**config.mk**
```make
export PLATFORM = asap7
export DESIGN_NAME = keypad_code_tx
export DESIGN_NICKNAME = d
export VERILOG_FILES = /design/src/rtl/home_auto_pkg.sv /design/src/rtl/key_debounce.sv /design/src/rtl/keypad_code_tx.sv
export SDC_FILE = /design/constraint.sdc
export NUM_CORES = 1
export LEC_CHECK = 0
export ABC_AREA = 1
export BUFFER_PORTS_ARGS = -buffer_cell BUFx2_ASAP7_75t_R
export CORE_ASPECT_RATIO = 1.4
export CORE_MARGIN = 2.5
export CORE_UTILIZATION = 55
export CORNER = BC
export CTS_CLUSTER_DIAMETER = 10
export DETAILED_ROUTE_END_ITERATION = 8
export PLACE_DENSITY = 0.86
export RECOVER_POWER = 50
export SETUP_SLACK_MARGIN = 15.0
export SYNTH_ARGS = -nofsm -noshare
export SYNTH_HDL_FRONTEND = slang
export SYNTH_SLANG_ARGS = --single-unit
```
**constraint.sdc**
```tcl
# times in ps, capacitances in fF
create_clock -name clk -period 540 [get_ports clk]
set_clock_uncertainty 10 [all_clocks]
set_input_delay 81 -clock clk [delete_from_list [all_inputs] [get_ports clk]]
set_output_delay 81 -clock clk [all_outputs]
set_load 2 [all_outputs]
```
**src/rtl/home_auto_pkg.sv**
```systemverilog
// Shared types and default sizes for the home-automation door-lock path.
// The digit constants are also used by the lock checker on the receive side.
package home_auto_pkg;

    localparam int DIGITS_DEF  = 4;
    localparam int DIGIT_W_DEF = 4;

    typedef enum logic [1:0] {
        IDLE,
        COLLECT,
        SEND
    } tx_state_e;

endpackage

```
**src/rtl/key_debounce.sv**
```systemverilog
// Turns the bouncy key_valid level into one accept pulse per press.
// The pulse is combinational so the digit on key_in is captured in the same cycle.
module key_debounce #(
    parameter int DEBOUNCE_CYC = 4
) (
    input  logic clk,
    input  logic rst,
    input  logic key_valid,
    output logic key_accept
);

    localparam int CW = $clog2(DEBOUNCE_CYC + 1);

    logic [CW-1:0] cnt;

    assign key_accept = key_valid && (cnt == CW'(DEBOUNCE_CYC - 1));

    // Saturating at DEBOUNCE_CYC means a held key never accepts twice
    always_ff @(posedge clk) begin
        if (rst) begin
            cnt <= '0;
        end else if (!key_valid) begin
            cnt <= '0;
        end else if (cnt != CW'(DEBOUNCE_CYC)) begin
            cnt <= cnt + 1'b1;
        end
    end

endmodule

```
**src/rtl/keypad_code_tx.sv**
```systemverilog
// Collects debounced keypad digits into a small buffer and streams the code
// to the lock checker over valid/ready when ENTER is pressed.
module keypad_code_tx
    import home_auto_pkg::*;
#(
    parameter int DIGITS       = DIGITS_DEF,
    parameter int DIGIT_W      = DIGIT_W_DEF,
    parameter int DEBOUNCE_CYC = 4,
    parameter int TIMEOUT_CYC  = 1000
) (
    input  logic                         clk,
    input  logic                         rst,
    input  logic [DIGIT_W-1:0]           key_in,
    input  logic                         key_valid,
    input  logic                         key_enter,
    input  logic                         key_clear,
    output logic [DIGIT_W-1:0]           code_data,
    output logic                         code_valid,
    input  logic                         code_ready,
    output logic                         code_last,
    output logic                         busy,
    output logic [$clog2(DIGITS+1)-1:0]  entry_cnt,
    output logic                         timeout_err
);

    localparam int CW = $clog2(DIGITS + 1);
    localparam int IW = (DIGITS > 1) ? $clog2(DIGITS) : 1;
    localparam int TW = $clog2(TIMEOUT_CYC);

    tx_state_e          state;
    tx_state_e          state_next;
    logic               key_accept;
    logic               timer_hit;
    logic [IW-1:0]      idx;
    logic [IW-1:0]      last_idx;
    logic [TW-1:0]      idle_timer;
    logic [DIGIT_W-1:0] buffer [DIGITS];

    key_debounce #(
        .DEBOUNCE_CYC(DEBOUNCE_CYC)
    ) u_debounce (
        .clk       (clk),
        .rst       (rst),
        .key_valid (key_valid),
        .key_accept(key_accept)
    );

    assign last_idx   = IW'(entry_cnt - CW'(1));
    assign code_valid = (state == SEND);
    assign busy       = (state == SEND);
    assign code_last  = code_valid && (idx == last_idx);
    assign code_data  = buffer[idx];

    // A fresh accept restarts the idle window, and clear/enter take precedence
    assign timer_hit = (state == COLLECT) && !key_accept && !key_clear && !key_enter
                       && (idle_timer == TW'(TIMEOUT_CYC - 1));

    always_ff @(posedge clk) begin
        if (rst) begin
            state <= IDLE;
        end else begin
            state <= state_next;
        end
    end

    always_comb begin
        state_next = state;
        case (state)
            IDLE: begin
                if (key_accept) state_next = COLLECT;
            end
            COLLECT: begin
                if (key_clear)      state_next = IDLE;
                else if (key_enter) state_next = SEND;
                else if (timer_hit) state_next = IDLE;
            end
            SEND: begin
                if (code_ready && code_last) state_next = IDLE;
            end
            default: state_next = IDLE;
        endcase
    end

    // Buffer, counters and the timeout pulse
    always_ff @(posedge clk) begin
        if (rst) begin
            entry_cnt   <= '0;
            idx         <= '0;
            idle_timer  <= '0;
            timeout_err <= 1'b0;
            for (int i = 0; i < DIGITS; i++) begin
                buffer[i] <= '0;
            end
        end else begin
            timeout_err <= timer_hit;
            case (state)
                IDLE: begin
                    idx <= '0;
                    if (key_accept) begin
                        buffer[0]  <= key_in;
                        entry_cnt  <= CW'(1);
                        idle_timer <= '0;
                    end
                end
                COLLECT: begin
                    idx <= '0;
                    if (key_clear || timer_hit) begin
                        entry_cnt <= '0;
                    end else if (key_accept) begin
                        idle_timer <= '0;
                        if (entry_cnt < CW'(DIGITS)) begin
                            buffer[entry_cnt[IW-1:0]] <= key_in;
                            entry_cnt                 <= entry_cnt + 1'b1;
                        end
                    end else begin
                        idle_timer <= idle_timer + 1'b1;
                    end
                end
                SEND: begin
                    if (code_ready) begin
                        if (code_last) begin
                            entry_cnt <= '0;
                            idx       <= '0;
                        end else begin
                            idx <= idx + 1'b1;
                        end
                    end
                end
                default: ;
            endcase
        end
    end

endmodule

```
# Yosys cells after proc, flatten, opt, wreduce, memory -nomap -nowiden

Memory sizes are Yosys's and may differ from the RTL's. A register that Yosys moved wholly into a read port is not among the register bits.
Cells that the tools add are included.
W data, S select, Z words.

Reduce and logical (&&, ||, !) cells: 22
Add/subtract/negate cells: 5
Equal/unequal tests: 14
Multiplexer cells: 38
Bitwise logic cells: 2
Magnitude comparators: 1

Operators with widths:

| cell                    | number |
|---|---|
| $mux W10                | 3 |
| $mux W2                 | 10 |
| $pmux W10 S2            | 1 |
| $mux W3                 | 6 |
| $mux W1                 | 13 |
| $add A10 B1 Y10 const B | 1 |
| $eq A10 B10 Y1 const B  | 1 |
| $pmux W3 S3             | 1 |
| $mux W4                 | 2 |
| $logic_and A1 B1 Y1     | 7 |
| $add A3 B1 Y3 const B   | 2 |
| $ne A2 B1 Y1 const B    | 3 |
| $pmux W2 S3             | 1 |
| $reduce_and A3 Y1       | 2 |
| $reduce_and A6 Y1       | 1 |
| $ne A2 B2 Y1 const B    | 2 |
| $ne A4 B4 Y1 const B    | 1 |
| $pmux W2 S2             | 1 |
| $reduce_bool A2 Y1      | 2 |
| $reduce_or A2 Y1        | 2 |
| $reduce_or A4 Y1        | 1 |
| $eq A3 B2 Y1 const B    | 1 |
| $logic_not A1 Y1        | 3 |
| $lt A3 B3 Y1 const B    | 1 |
| 14 further kinds        | 14 |

Flip-flop bits (word level): 21
Memories kept: 1
Word-level logic and storage cells: 89
Output and inout port bits: 11
Input bits: 10
Bits in writable memories: 16

Memories:

| memory | depth | bits a word | rd ports | clocked after Yosys merged registers in | write ports | line                 | RTL |
|---|---|---|---|---|---|---|---|
| buffer | 4     | 4           | 1        | 1                                       | 4           | keypad_code_tx.sv:37 | `logic [DIGIT_W-1:0] buffer [DIGITS];` |

# Depth between registers and ports, before layout

Gate-level depths: netlist of run 1.

Depth after elaboration: 14
Depth in mapped cells: 12
Depth with buffers taken out: 10

# Cells and area by module

From an unflattened synthesis of run 1, not the netlist that was laid out.

Cell total of the unflattened synthesis: 278
Area, all modules: 35.356 um^2

Modules (own cells, without submodules):

| module         | instances | area an instance (um^2) | sequential area each (um^2) | cells an instance |
|---|---|---|---|---|
| keypad_code_tx | 1         | 33.024                  | 10.498                      | 262 |
| key_debounce   | 1         | 2.333                   | 0.875                       | 16 |

# Least setup slack after synthesis of run 1

OpenSTA, ideal clock, no wires.

Path type: input to register
Start point: input key_valid
End point: memory buffer[3][0] (netlist name)
Arrival time: 218.4 ps
Cell stages on the path: 8
Setup slack: 299.9 ps
Buffers on the path: 0
Library setup time: 11.8 ps
Required time: 518.2 ps
Cells stage by stage: INVx1 NOR2x2 NAND2x2 NOR2x2 NAND2x2 OAI21x1 NAND2x1 OAI21x1

RTL lines:

| item            | line                 | RTL |
|---|---|---|
| start, declared | keypad_code_tx.sv:14 | `input logic key_valid,` |
| end, declared   | keypad_code_tx.sv:37 |  |

==> results.toml, run 1 <==
[worst_setup_path]
path_cells = "INVx4 > NOR2x1 > OAI21x1 > INVx1 > AOI21x1 > NAND2x1 > OAI21x1 > NAND2x1 > OAI21x1"
timing.critical_path.to_type = "register"
max_stage_delay_ps = 66
critical_path.reg2reg.startpoint = "state[1]"
cell_with_the_biggest_individual_delay_on_the_critical_path = "DFFHQNx1"
path_common_cell = "OAI21x1"
critical_path.top_delay_family = "compound AO/OA/AOI/OAI gates"
worst_setup_path_start_kind = "register"
worst_setup_path_startpoint = "state[1]"
cp_max_fo = 11
cp_data_required_time_ps = 568
timing.critical_path.arrival_ps = 341
critical_path.n_buffers_inverters = 2
worst-setup-path-type = "register to register"

[status]
status = "finished, final reports clean"

[final_layout]
area.growth.synth_to_final_pct = 8.33
most-common-layout-cells = "39 x DFFHQNx1, 36 x NAND2x1, 35 x INVx1, 25 x BUFx2"
design.final.nets = 307
final_layout_size_suffix_gt1_frac = 0.221
antenna-diode-count = 0
register_area_um2 = 11.4
multiInputGateArea_um2 = 20.9
num-fill-cells = 326
layout_commonest_cell = "DFFHQNx1"

[timing]
finalHoldViolations = 0
layout_min_cycle_time_ps = 312
setup_slack_ps = 228
final.hold.worst_slack_ps = 25.3
post-route-period-util = 0.578
relSlewSlack = 0.730
report.final.slew_viol_count = 0
setup_violations = 0
tightestPinTransition_ps = 86.4
setup_tns_ps = 0
max_freq_ghz = 3.20
rsz0062_at_grt = "false"

[synth]
synth_comb_area_leader = "simple AND/OR/NAND/NOR gates"
synth-seq-cells = 39
synth-xor-area-share = 0.0454
postSynthCellCount = 282
area_share_of_and_or_nand_nor_cells_after_synthesis = 0.309
synth_largest_type_area_fraction = 0.322
synth.net_count = 292
synth_compound_area_frac = 0.241
synth-warning-count = 1
synth.avg_cell_area_um2 = 0.125
netlist_area_um2 = 35.4
synth_seq_area_share = 0.322
synth_adder_area_share = 0
synthTopCellsByArea = "DFFHQNx1 32%, NAND2x1 8.7%, AOI21x1 7.9%, OAI21x1 7.9%, AO21x1 5.4%"
ys_types = 26
synth_area_leader_cell = "DFFHQNx1"

[drt]
vias_per_std_cell = 5.93
drt_wl_total_um = 547
final_antenna_net_count = 0
detailroute.via_count = 2171
drt-pass1-iter-count = 2
post_drt_wl_per_cell_um = 1.49
drc = 0
first_drt_iteration_drcs = 50

[floorplanning]
fp.coreArea_um2 = 61.5
number_of_placement_rows = 34
die_width_um = 11.8
start_util = 0.575
floorplan.die.height_um = 14.5
io-pin-count = 21
dieArea_um2 = 171

[min_path]
hold_start = "buffer[1][1]"
worstHoldPathType = "register to register"

[global_route]
grt_use_m3 = 0.0915
wire_length_of_the_first_global_routing_pass_um = 919
globalRouteTotalUtil = 0.0411
grt_start_max_net_pins = 16
grt.m2_usage = 0.0792
grt_overflow = 0
global_route.peak_usage_layer = "M3"
vias_in_the_first_global_route = 2099
grtUsagem4 = 0.0156

[clock_tree]
tritoncts_clock_tree = "done"
clock_path_buffers = 2
clock_tree.root_cell = "BUFx2"
cts-buffers-inserted = 5
cts_sinks = 39
postCtsResizedCells = 0
clkLatencyLatePin_ps = 40
clock_transition_time_at_the_flip_flop_clock_pins_of_the_worst_setup_and_hold_paths_ps = 29
cts-hold-fix-buffers = 0
cts_htree_levels = 2
postCtsSetupBuffers = 0

[placed_design]
finalWeightedCongestion = 0.550
detailedPlacementHpwl_um = 463
pre_cts_ws_ps = 206
io_buffer_count = 20

[power]
power.ir.vdd_worst_v = 0.00167
power.leakage_uw = 0.0232
powerDensity_nw_per_um2 = 4850

[run]
max_cap_violations = 0
final cells by class:
class                   instances  share of cell area
flip-flops and latches         39               0.297
well taps                      68              0.0518
repair buffers                 20              0.0381
multi-input cells             192               0.546
inverters                      39              0.0468
clock buffers                   6              0.0156
clock inverters                 2             0.00457
state kept, by name, indices dropped and copies added, names as in the netlist, named ones only:
| register | cells |
|---|---|
| u_debounce.cnt | 3 |
| idle_timer | 10 |
| timeout_err | 1 |
| idx | 2 |
| state | 2 |
| entry_cnt | 3 |
| buffer | 16 |
per-layer routing:
layer	part of all wire	routed length, µm
M5	0.024	13
M3	0.55	299
M6	0	0
M4	0.057	31
M2	0.37	203
M7	0	0
synthesized netlist by cell type (all sizes together):
master / n
AOI21: 24
INV: 39
NOR2: 26
NAND2: 38
AND2: 10
OAI21: 24
XOR2: 9
AND3: 5
DFFHQN: 39
OA211: 1
AO21: 22
XNOR2: 1
OR3: 8
NOR3: 2
OAI22: 6
OR2: 4
BUF: 12
NAND3: 12
worst paths after layout:
| kind | endpoint | slack [ps] | depth (start not counted) |
|---|---|---|---|
| worst max-delay path | buffer[3][3] | 228 | 9 |
| worst min-delay path | buffer[1][1] | 25 | 1 |
| worst max register to register | buffer[3][3] | 228 | 9 |
| worst min register to register | buffer[1][1] | 25 | 1 |
report_power, final:
group / switching (µW) / internal (µW)
Clock: 39.3 / 27.8
Sequential: 0.555 / 109
Combinational: 6.76 / 2.65
Total: 46.6 / 139
worst reg2reg max path, stage by stage, from the launching register on:
cell and delay, ps:
DFFHQNx1 66, INVx4 9, NOR2x1 15, OAI21x1 33, INVx1 28, AOI21x1 40
NAND2x1 46, OAI21x1 33, NAND2x1 21, OAI21x1 11
kinds of logic (layout without fill, tap and decap cells):
logic type | Yosys count | count (layout)
AO/OA/AOI/OAI | 77 | 77
XOR/XNOR | 10 | 10
buffers and inverters | 51 | 67
flip-flops | 39 | 39
AND/OR/NAND/NOR | 105 | 105
metrics by stage:
stage / total power [µW] / utilization / cell area (µm²) / cells
global route: 190 / 0.623 / 38.3 / 366
finish: 186 / 0.623 / 38.3 / 366
floorplan: 121 / - / 35.4 / 282
detailed placement: 123 / 0.613 / 37.7 / 358
global placement: 123 / 0.613 / 37.7 / 358
CTS: 186 / 0.625 / 38.4 / 366
Power figures use the tool's default switching activity.
==> inputs of run 2 (changes only) <==
clock period = 310 ps   (was 540 ps; I/O delays follow)
==> results.toml, run 2 (same netlist as run 1, synthesis figures left out) <==
[timing]
max_freq_ghz = 3.75
post-route-period-util = 0.860
relSlewSlack = 0.702
finalHoldViolations = 0
layout_min_cycle_time_ps = 267
setup_tns_ps = 0
tightestPinTransition_ps = 95.3
setup_violations = 0
setup_slack_ps = 43.2
report.final.slew_viol_count = 0
rsz0062_at_grt = "false"

[clock_tree]
postCtsResizedCells = 0
tritoncts_clock_tree = "done"
clock_transition_time_at_the_flip_flop_clock_pins_of_the_worst_setup_and_hold_paths_ps = 29
clkLatencyLatePin_ps = 40
cts_sinks = 39
cts-buffers-inserted = 5
clock_path_buffers = 2
clock_tree.root_cell = "BUFx2"
postCtsSetupBuffers = 0
cts-hold-fix-buffers = 0
cts_htree_levels = 2

[floorplanning]
start_util = 0.575
number_of_placement_rows = 34
fp.coreArea_um2 = 61.5
dieArea_um2 = 171
die_width_um = 11.8
io-pin-count = 21
floorplan.die.height_um = 14.5

[worst_setup_path]
timing.critical_path.arrival_ps = 286
worst-setup-path-type = "register to register"
timing.critical_path.to_type = "register"
worst_setup_path_endpoint = "buffer[3][3]"
critical_path.reg2reg.endpoint = "buffer[3][3]"
critical_path.reg2reg.startpoint = "state[1]"
cp_data_required_time_ps = 329
timing.reg2reg.setup_slack_ps = 43
cp_max_fo = 10
worst_setup_path_start_kind = "register"
r2r.worst_path.cells = 9
worst_setup_path_startpoint = "state[1]"

[power]
power.ir.vdd_worst_v = 0.00212
switching_share = 0.253
switchingPower_uw = 82.2
intPower_uw = 243
power.clock.fraction = 0.363
share_of_total_power_in_combinational_logic = 0.052
power.leakage_uw = 0.0235
powerDensity_nw_per_um2 = 8430
power.sequential.fraction = 0.585

[drt]
vias_per_std_cell = 5.93
drt_wl_total_um = 557
final_antenna_net_count = 0
drt-m2-wl_um = 207
first_drt_iteration_drcs = 39
drt-pass1-iter-count = 2
wl_m3_um = 310
m4RoutedLength_um = 26
detailroute.via_count = 2189
drc = 0
post_drt_wl_per_cell_um = 1.51

[final_layout]
max_flop_register = "buffer"
finish.utilization = 0.627
layout_top_registers = "buffer: 16 flops, idle_timer: 10 flops"
most-common-layout-cells = "39 x DFFHQNx1, 35 x INVx1, 35 x NAND2x1, 26 x BUFx2"
layout_commonest_cell = "DFFHQNx1"
design.final.nets = 310
area.growth.synth_to_final_pct = 9.03
final_layout_size_suffix_gt1_frac = 0.229
largest_reg_flops = 16
antenna-diode-count = 0

[status]
status = "finished, final reports clean"

[global_route]
globalRouteTotalUtil = 0.0417
global_route.peak_usage_layer = "M3"
grtUsagem4 = 0.0140
grt_use_m3 = 0.0957
grt_overflow = 0
grt_start_max_net_pins = 16
grt.m2_usage = 0.0793
vias_in_the_first_global_route = 2101
wire_length_of_the_first_global_routing_pass_um = 941

[placed_design]
finalWeightedCongestion = 0.549
detailedPlacementHpwl_um = 464
io_buffer_count = 20
pre_cts_ws_ps = 51.3

[run]
max_cap_violations = 0

[min_path]
worstHoldPathType = "input port to register"
[run 2: worst max-delay path: stages (launching register included)]
cell,delay (ps)
DFFHQNx1,62
INVx4,11
NOR2x1,13
OAI21x1,10
INVx1,15
AOI21x1,46
NAND2x2,25
OAI21x1,36
NAND2x1,14
OAI21x1,7
[run 2: metrics by stage]
step                instances  hold slack (ps)  power, µW  instance area [µm²]
finish                    369             6.79        325                 38.5
global route              369             4.13        334                 38.5
CTS                       369             5.63        327                 38.7
detailed placement        361             24.5        215                 37.9
global placement          361             24.1        215                 37.9
floorplan                 282             23.4        210                 35.4
[run 2: per-layer routing]
metal	share of wire	up-vias
M1	-	940
M2	0.37	1168
M3	0.56	65
M4	0.047	16
M5	0.022	0
M6	0	0
M7	0	-
[run 2: worst min path at each step]
stage / start / slack [ps] / cells past startpoint / endpoint
floorplan: buffer[1][0] / 23 / 1 / buffer[1][0]
global placement: buffer[2][0] / 24 / 1 / buffer[2][0]
detailed placement: buffer[2][3] / 24 / 1 / buffer[2][3]
CTS: key_in[0] / 6 / 3 / buffer[0][0]
global route: key_in[0] / 4 / 3 / buffer[0][0]
finish: key_in[0] / 7 / 3 / buffer[0][0]
[run 2: area by class of cell]
type / instances / area [µm²]
fill: 332 / 22.9
multi-input combinational: 192 / 20.9
sequential: 39 / 11.4
tap: 68 / 1.98
inverter: 39 / 1.79
timing repair buffer: 23 / 1.71
clock buffer: 6 / 0.598
clock inverter: 2 / 0.175
[run 2: power groups by stage]
stage / registers, µW / logic (µW) / clock network (µW)
floorplan: 197 / 12.8 / 0
global placement: 198 / 16.9 / 0
detailed placement: 198 / 17.0 / 0
CTS: 190 / 17.0 / 119
global route: 190 / 17.7 / 126
finish: 190 / 16.9 / 118
==> inputs of run 3 (changes only) <==
CTS_BUF_LIST = BUFx16f_ASAP7_75t_R   (was not set)
SLEW_MARGIN = 20   (was not set)
==> results.toml, run 3 (same netlist as run 1, synthesis figures left out) <==
[timing]
report.final.slew_viol_count = 0
final.hold.worst_slack_ps = 17.8
layout_min_cycle_time_ps = 265
tightestPinTransition_ps = 96.8
relSlewSlack = 0.698
rsz0062_at_grt = "false"
post-route-period-util = 0.854
setup_tns_ps = 0
max_freq_ghz = 3.78
finalHoldViolations = 0
setup_violations = 0

[worst_setup_path]
critical_path.top_delay_family = "compound AO/OA/AOI/OAI gates"
path_common_cell = "OAI21x1"
worst_setup_path_startpoint = "state[1]"
critical_path.reg2reg.startpoint = "state[1]"
r2r.worst_path.cells = 9
worst_setup_path_start_kind = "register"
max_stage_delay_ps = 57
cp_max_fo = 10
path_cells = "INVx4 > NOR2x1 > OAI21x1 > INVx1 > AOI21x1 > NAND2x2 > OAI21x1 > NAND2x1 > OAI21x1"
critical_path.n_buffers_inverters = 2
critical_path.reg2reg.endpoint = "buffer[3][0]"
worst_setup_path_endpoint = "buffer[3][0]"
worst-setup-path-type = "register to register"
cp_data_required_time_ps = 320
timing.critical_path.to_type = "register"
timing.reg2reg.setup_slack_ps = 45
cell_with_the_biggest_individual_delay_on_the_critical_path = "DFFHQNx1"
timing.critical_path.arrival_ps = 274
worstSetupPathDepth = 9

[clock_tree]
cts_htree_levels = 2
clock_path_buffers = 2
tritoncts_clock_tree = "done"
clkLatencyLatePin_ps = 32
postCtsSetupBuffers = 0
postCtsResizedCells = 0
cts-hold-fix-buffers = 0
cts_sinks = 39
clock_tree.root_cell = "BUFx16f"
clock_transition_time_at_the_flip_flop_clock_pins_of_the_worst_setup_and_hold_paths_ps = 9
cts-buffers-inserted = 5

[power]
share_of_total_power_in_combinational_logic = 0.038
power.ir.vdd_worst_v = 0.00439
switching_share = 0.218
power.leakage_uw = 0.0248
power.sequential.fraction = 0.433
switchingPower_uw = 97.5
power.clock.fraction = 0.530
powerDensity_nw_per_um2 = 11300
intPower_uw = 349

[final_layout]
finish.utilization = 0.644
largest_reg_flops = 16
antenna-diode-count = 0
layout_top_registers = "buffer: 16 flops, idle_timer: 10 flops"
area.growth.synth_to_final_pct = 12.0
layout_commonest_cell = "DFFHQNx1"
most-common-layout-cells = "39 x DFFHQNx1, 35 x INVx1, 35 x NAND2x1, 24 x OAI21x1, 24 x AOI21x1"
final_layout_size_suffix_gt1_frac = 0.229
design.final.nets = 310
max_flop_register = "buffer"
layout.cells.non_filler = 369
num-fill-cells = 321
register_area_um2 = 11.4
multiInputGateArea_um2 = 20.9

[drt]
detailroute.via_count = 2178
final_antenna_net_count = 0
drt-pass1-iter-count = 3
vias_per_std_cell = 5.90
wl_m3_um = 314
post_drt_wl_per_cell_um = 1.53
drt-m2-wl_um = 211
drt_wl_total_um = 565
first_drt_iteration_drcs = 32
m4RoutedLength_um = 25
drc = 0

[floorplanning]
io-pin-count = 21
start_util = 0.575
dieArea_um2 = 171
fp.coreArea_um2 = 61.5
floorplan.die.height_um = 14.5
number_of_placement_rows = 34
die_width_um = 11.8

[global_route]
wire_length_of_the_first_global_routing_pass_um = 957
globalRouteTotalUtil = 0.0424
grt_start_max_net_pins = 16
vias_in_the_first_global_route = 2100
grt_overflow = 0

[status]
status = "finished, final reports clean"

[run]
max_cap_violations = 0

[min_path]
worstHoldPathType = "input port to register"

[placed_design]
io_buffer_count = 20
post-place-cells = 361
finalWeightedCongestion = 0.549
detailedPlacementHpwl_um = 464
[run 3: cell types whose count changed in the layout (fill, tap and decap cells not counted), sizes merged]
cell,change
BUF,-1
INV,+1
[run 3: cell type report]
cell class,instances,area share
multi-input cells,192,0.528
well taps,68,0.0501
repair buffers,23,0.0431
inverters,39,0.0453
flip-flops and latches,39,0.287
clock buffers,5,0.0405
clock inverters,3,0.00589
[run 3: worst min path at each step]
| stage | from | end | cells after the start |
|---|---|---|---|
| 6_report | key_in[0] | buffer[0][0] | 3 |
| 5_1_grt | key_in[0] | buffer[0][0] | 3 |
| 4_1_cts | key_in[0] | buffer[0][0] | 3 |
| 3_5_place_dp | buffer[2][3] | buffer[2][3] | 1 |
| 3_3_place_gp | buffer[2][0] | buffer[2][0] | 1 |
| 2_1_floorplan | buffer[1][0] | buffer[1][0] | 1 |
[run 3: power by group through the flow]
stage	clock (µW)	sequential, µW	combinational [µW]
6_report	236	193	16.9
5_1_grt	246	192	17.7
4_1_cts	238	193	17.0
3_5_place_dp	0	198	17.0
3_3_place_gp	0	198	16.9
2_1_floorplan	0	197	12.8
[run 3: metal layers]
| layer | vias up | track usage | part of all wire |
|---|---|---|---|
| M1 | 940 | - | - |
| M2 | 1151 | 0.0805 | 0.37 |
| M3 | 71 | 0.0973 | 0.56 |
| M4 | 16 | 0.0133 | 0.044 |
| M5 | 0 | 0.0118 | 0.023 |
| M6 | 0 | 0 | 0 |
| M7 | - | 0 | 0 |
[run 3: tightest hold or removal path: cells and delay by family]
family	cells	cell delay (ps)
AOI/OAI and AO/OA	2	10
buffers and inverters	1	12
[run 3: through the flow]
| stage | total power, µW | area (µm²) | setup slack (ps) |
|---|---|---|---|
| after detailed placement | 215 | 37.9 | 51.3 |
| final | 446 | 39.6 | 45.4 |
| after global placement | 215 | 37.9 | 55.8 |
| after floorplan | 210 | 35.4 | 93.8 |
| after CTS | 449 | 39.8 | 49.2 |
| after global routing | 456 | 39.6 | 32.9 |
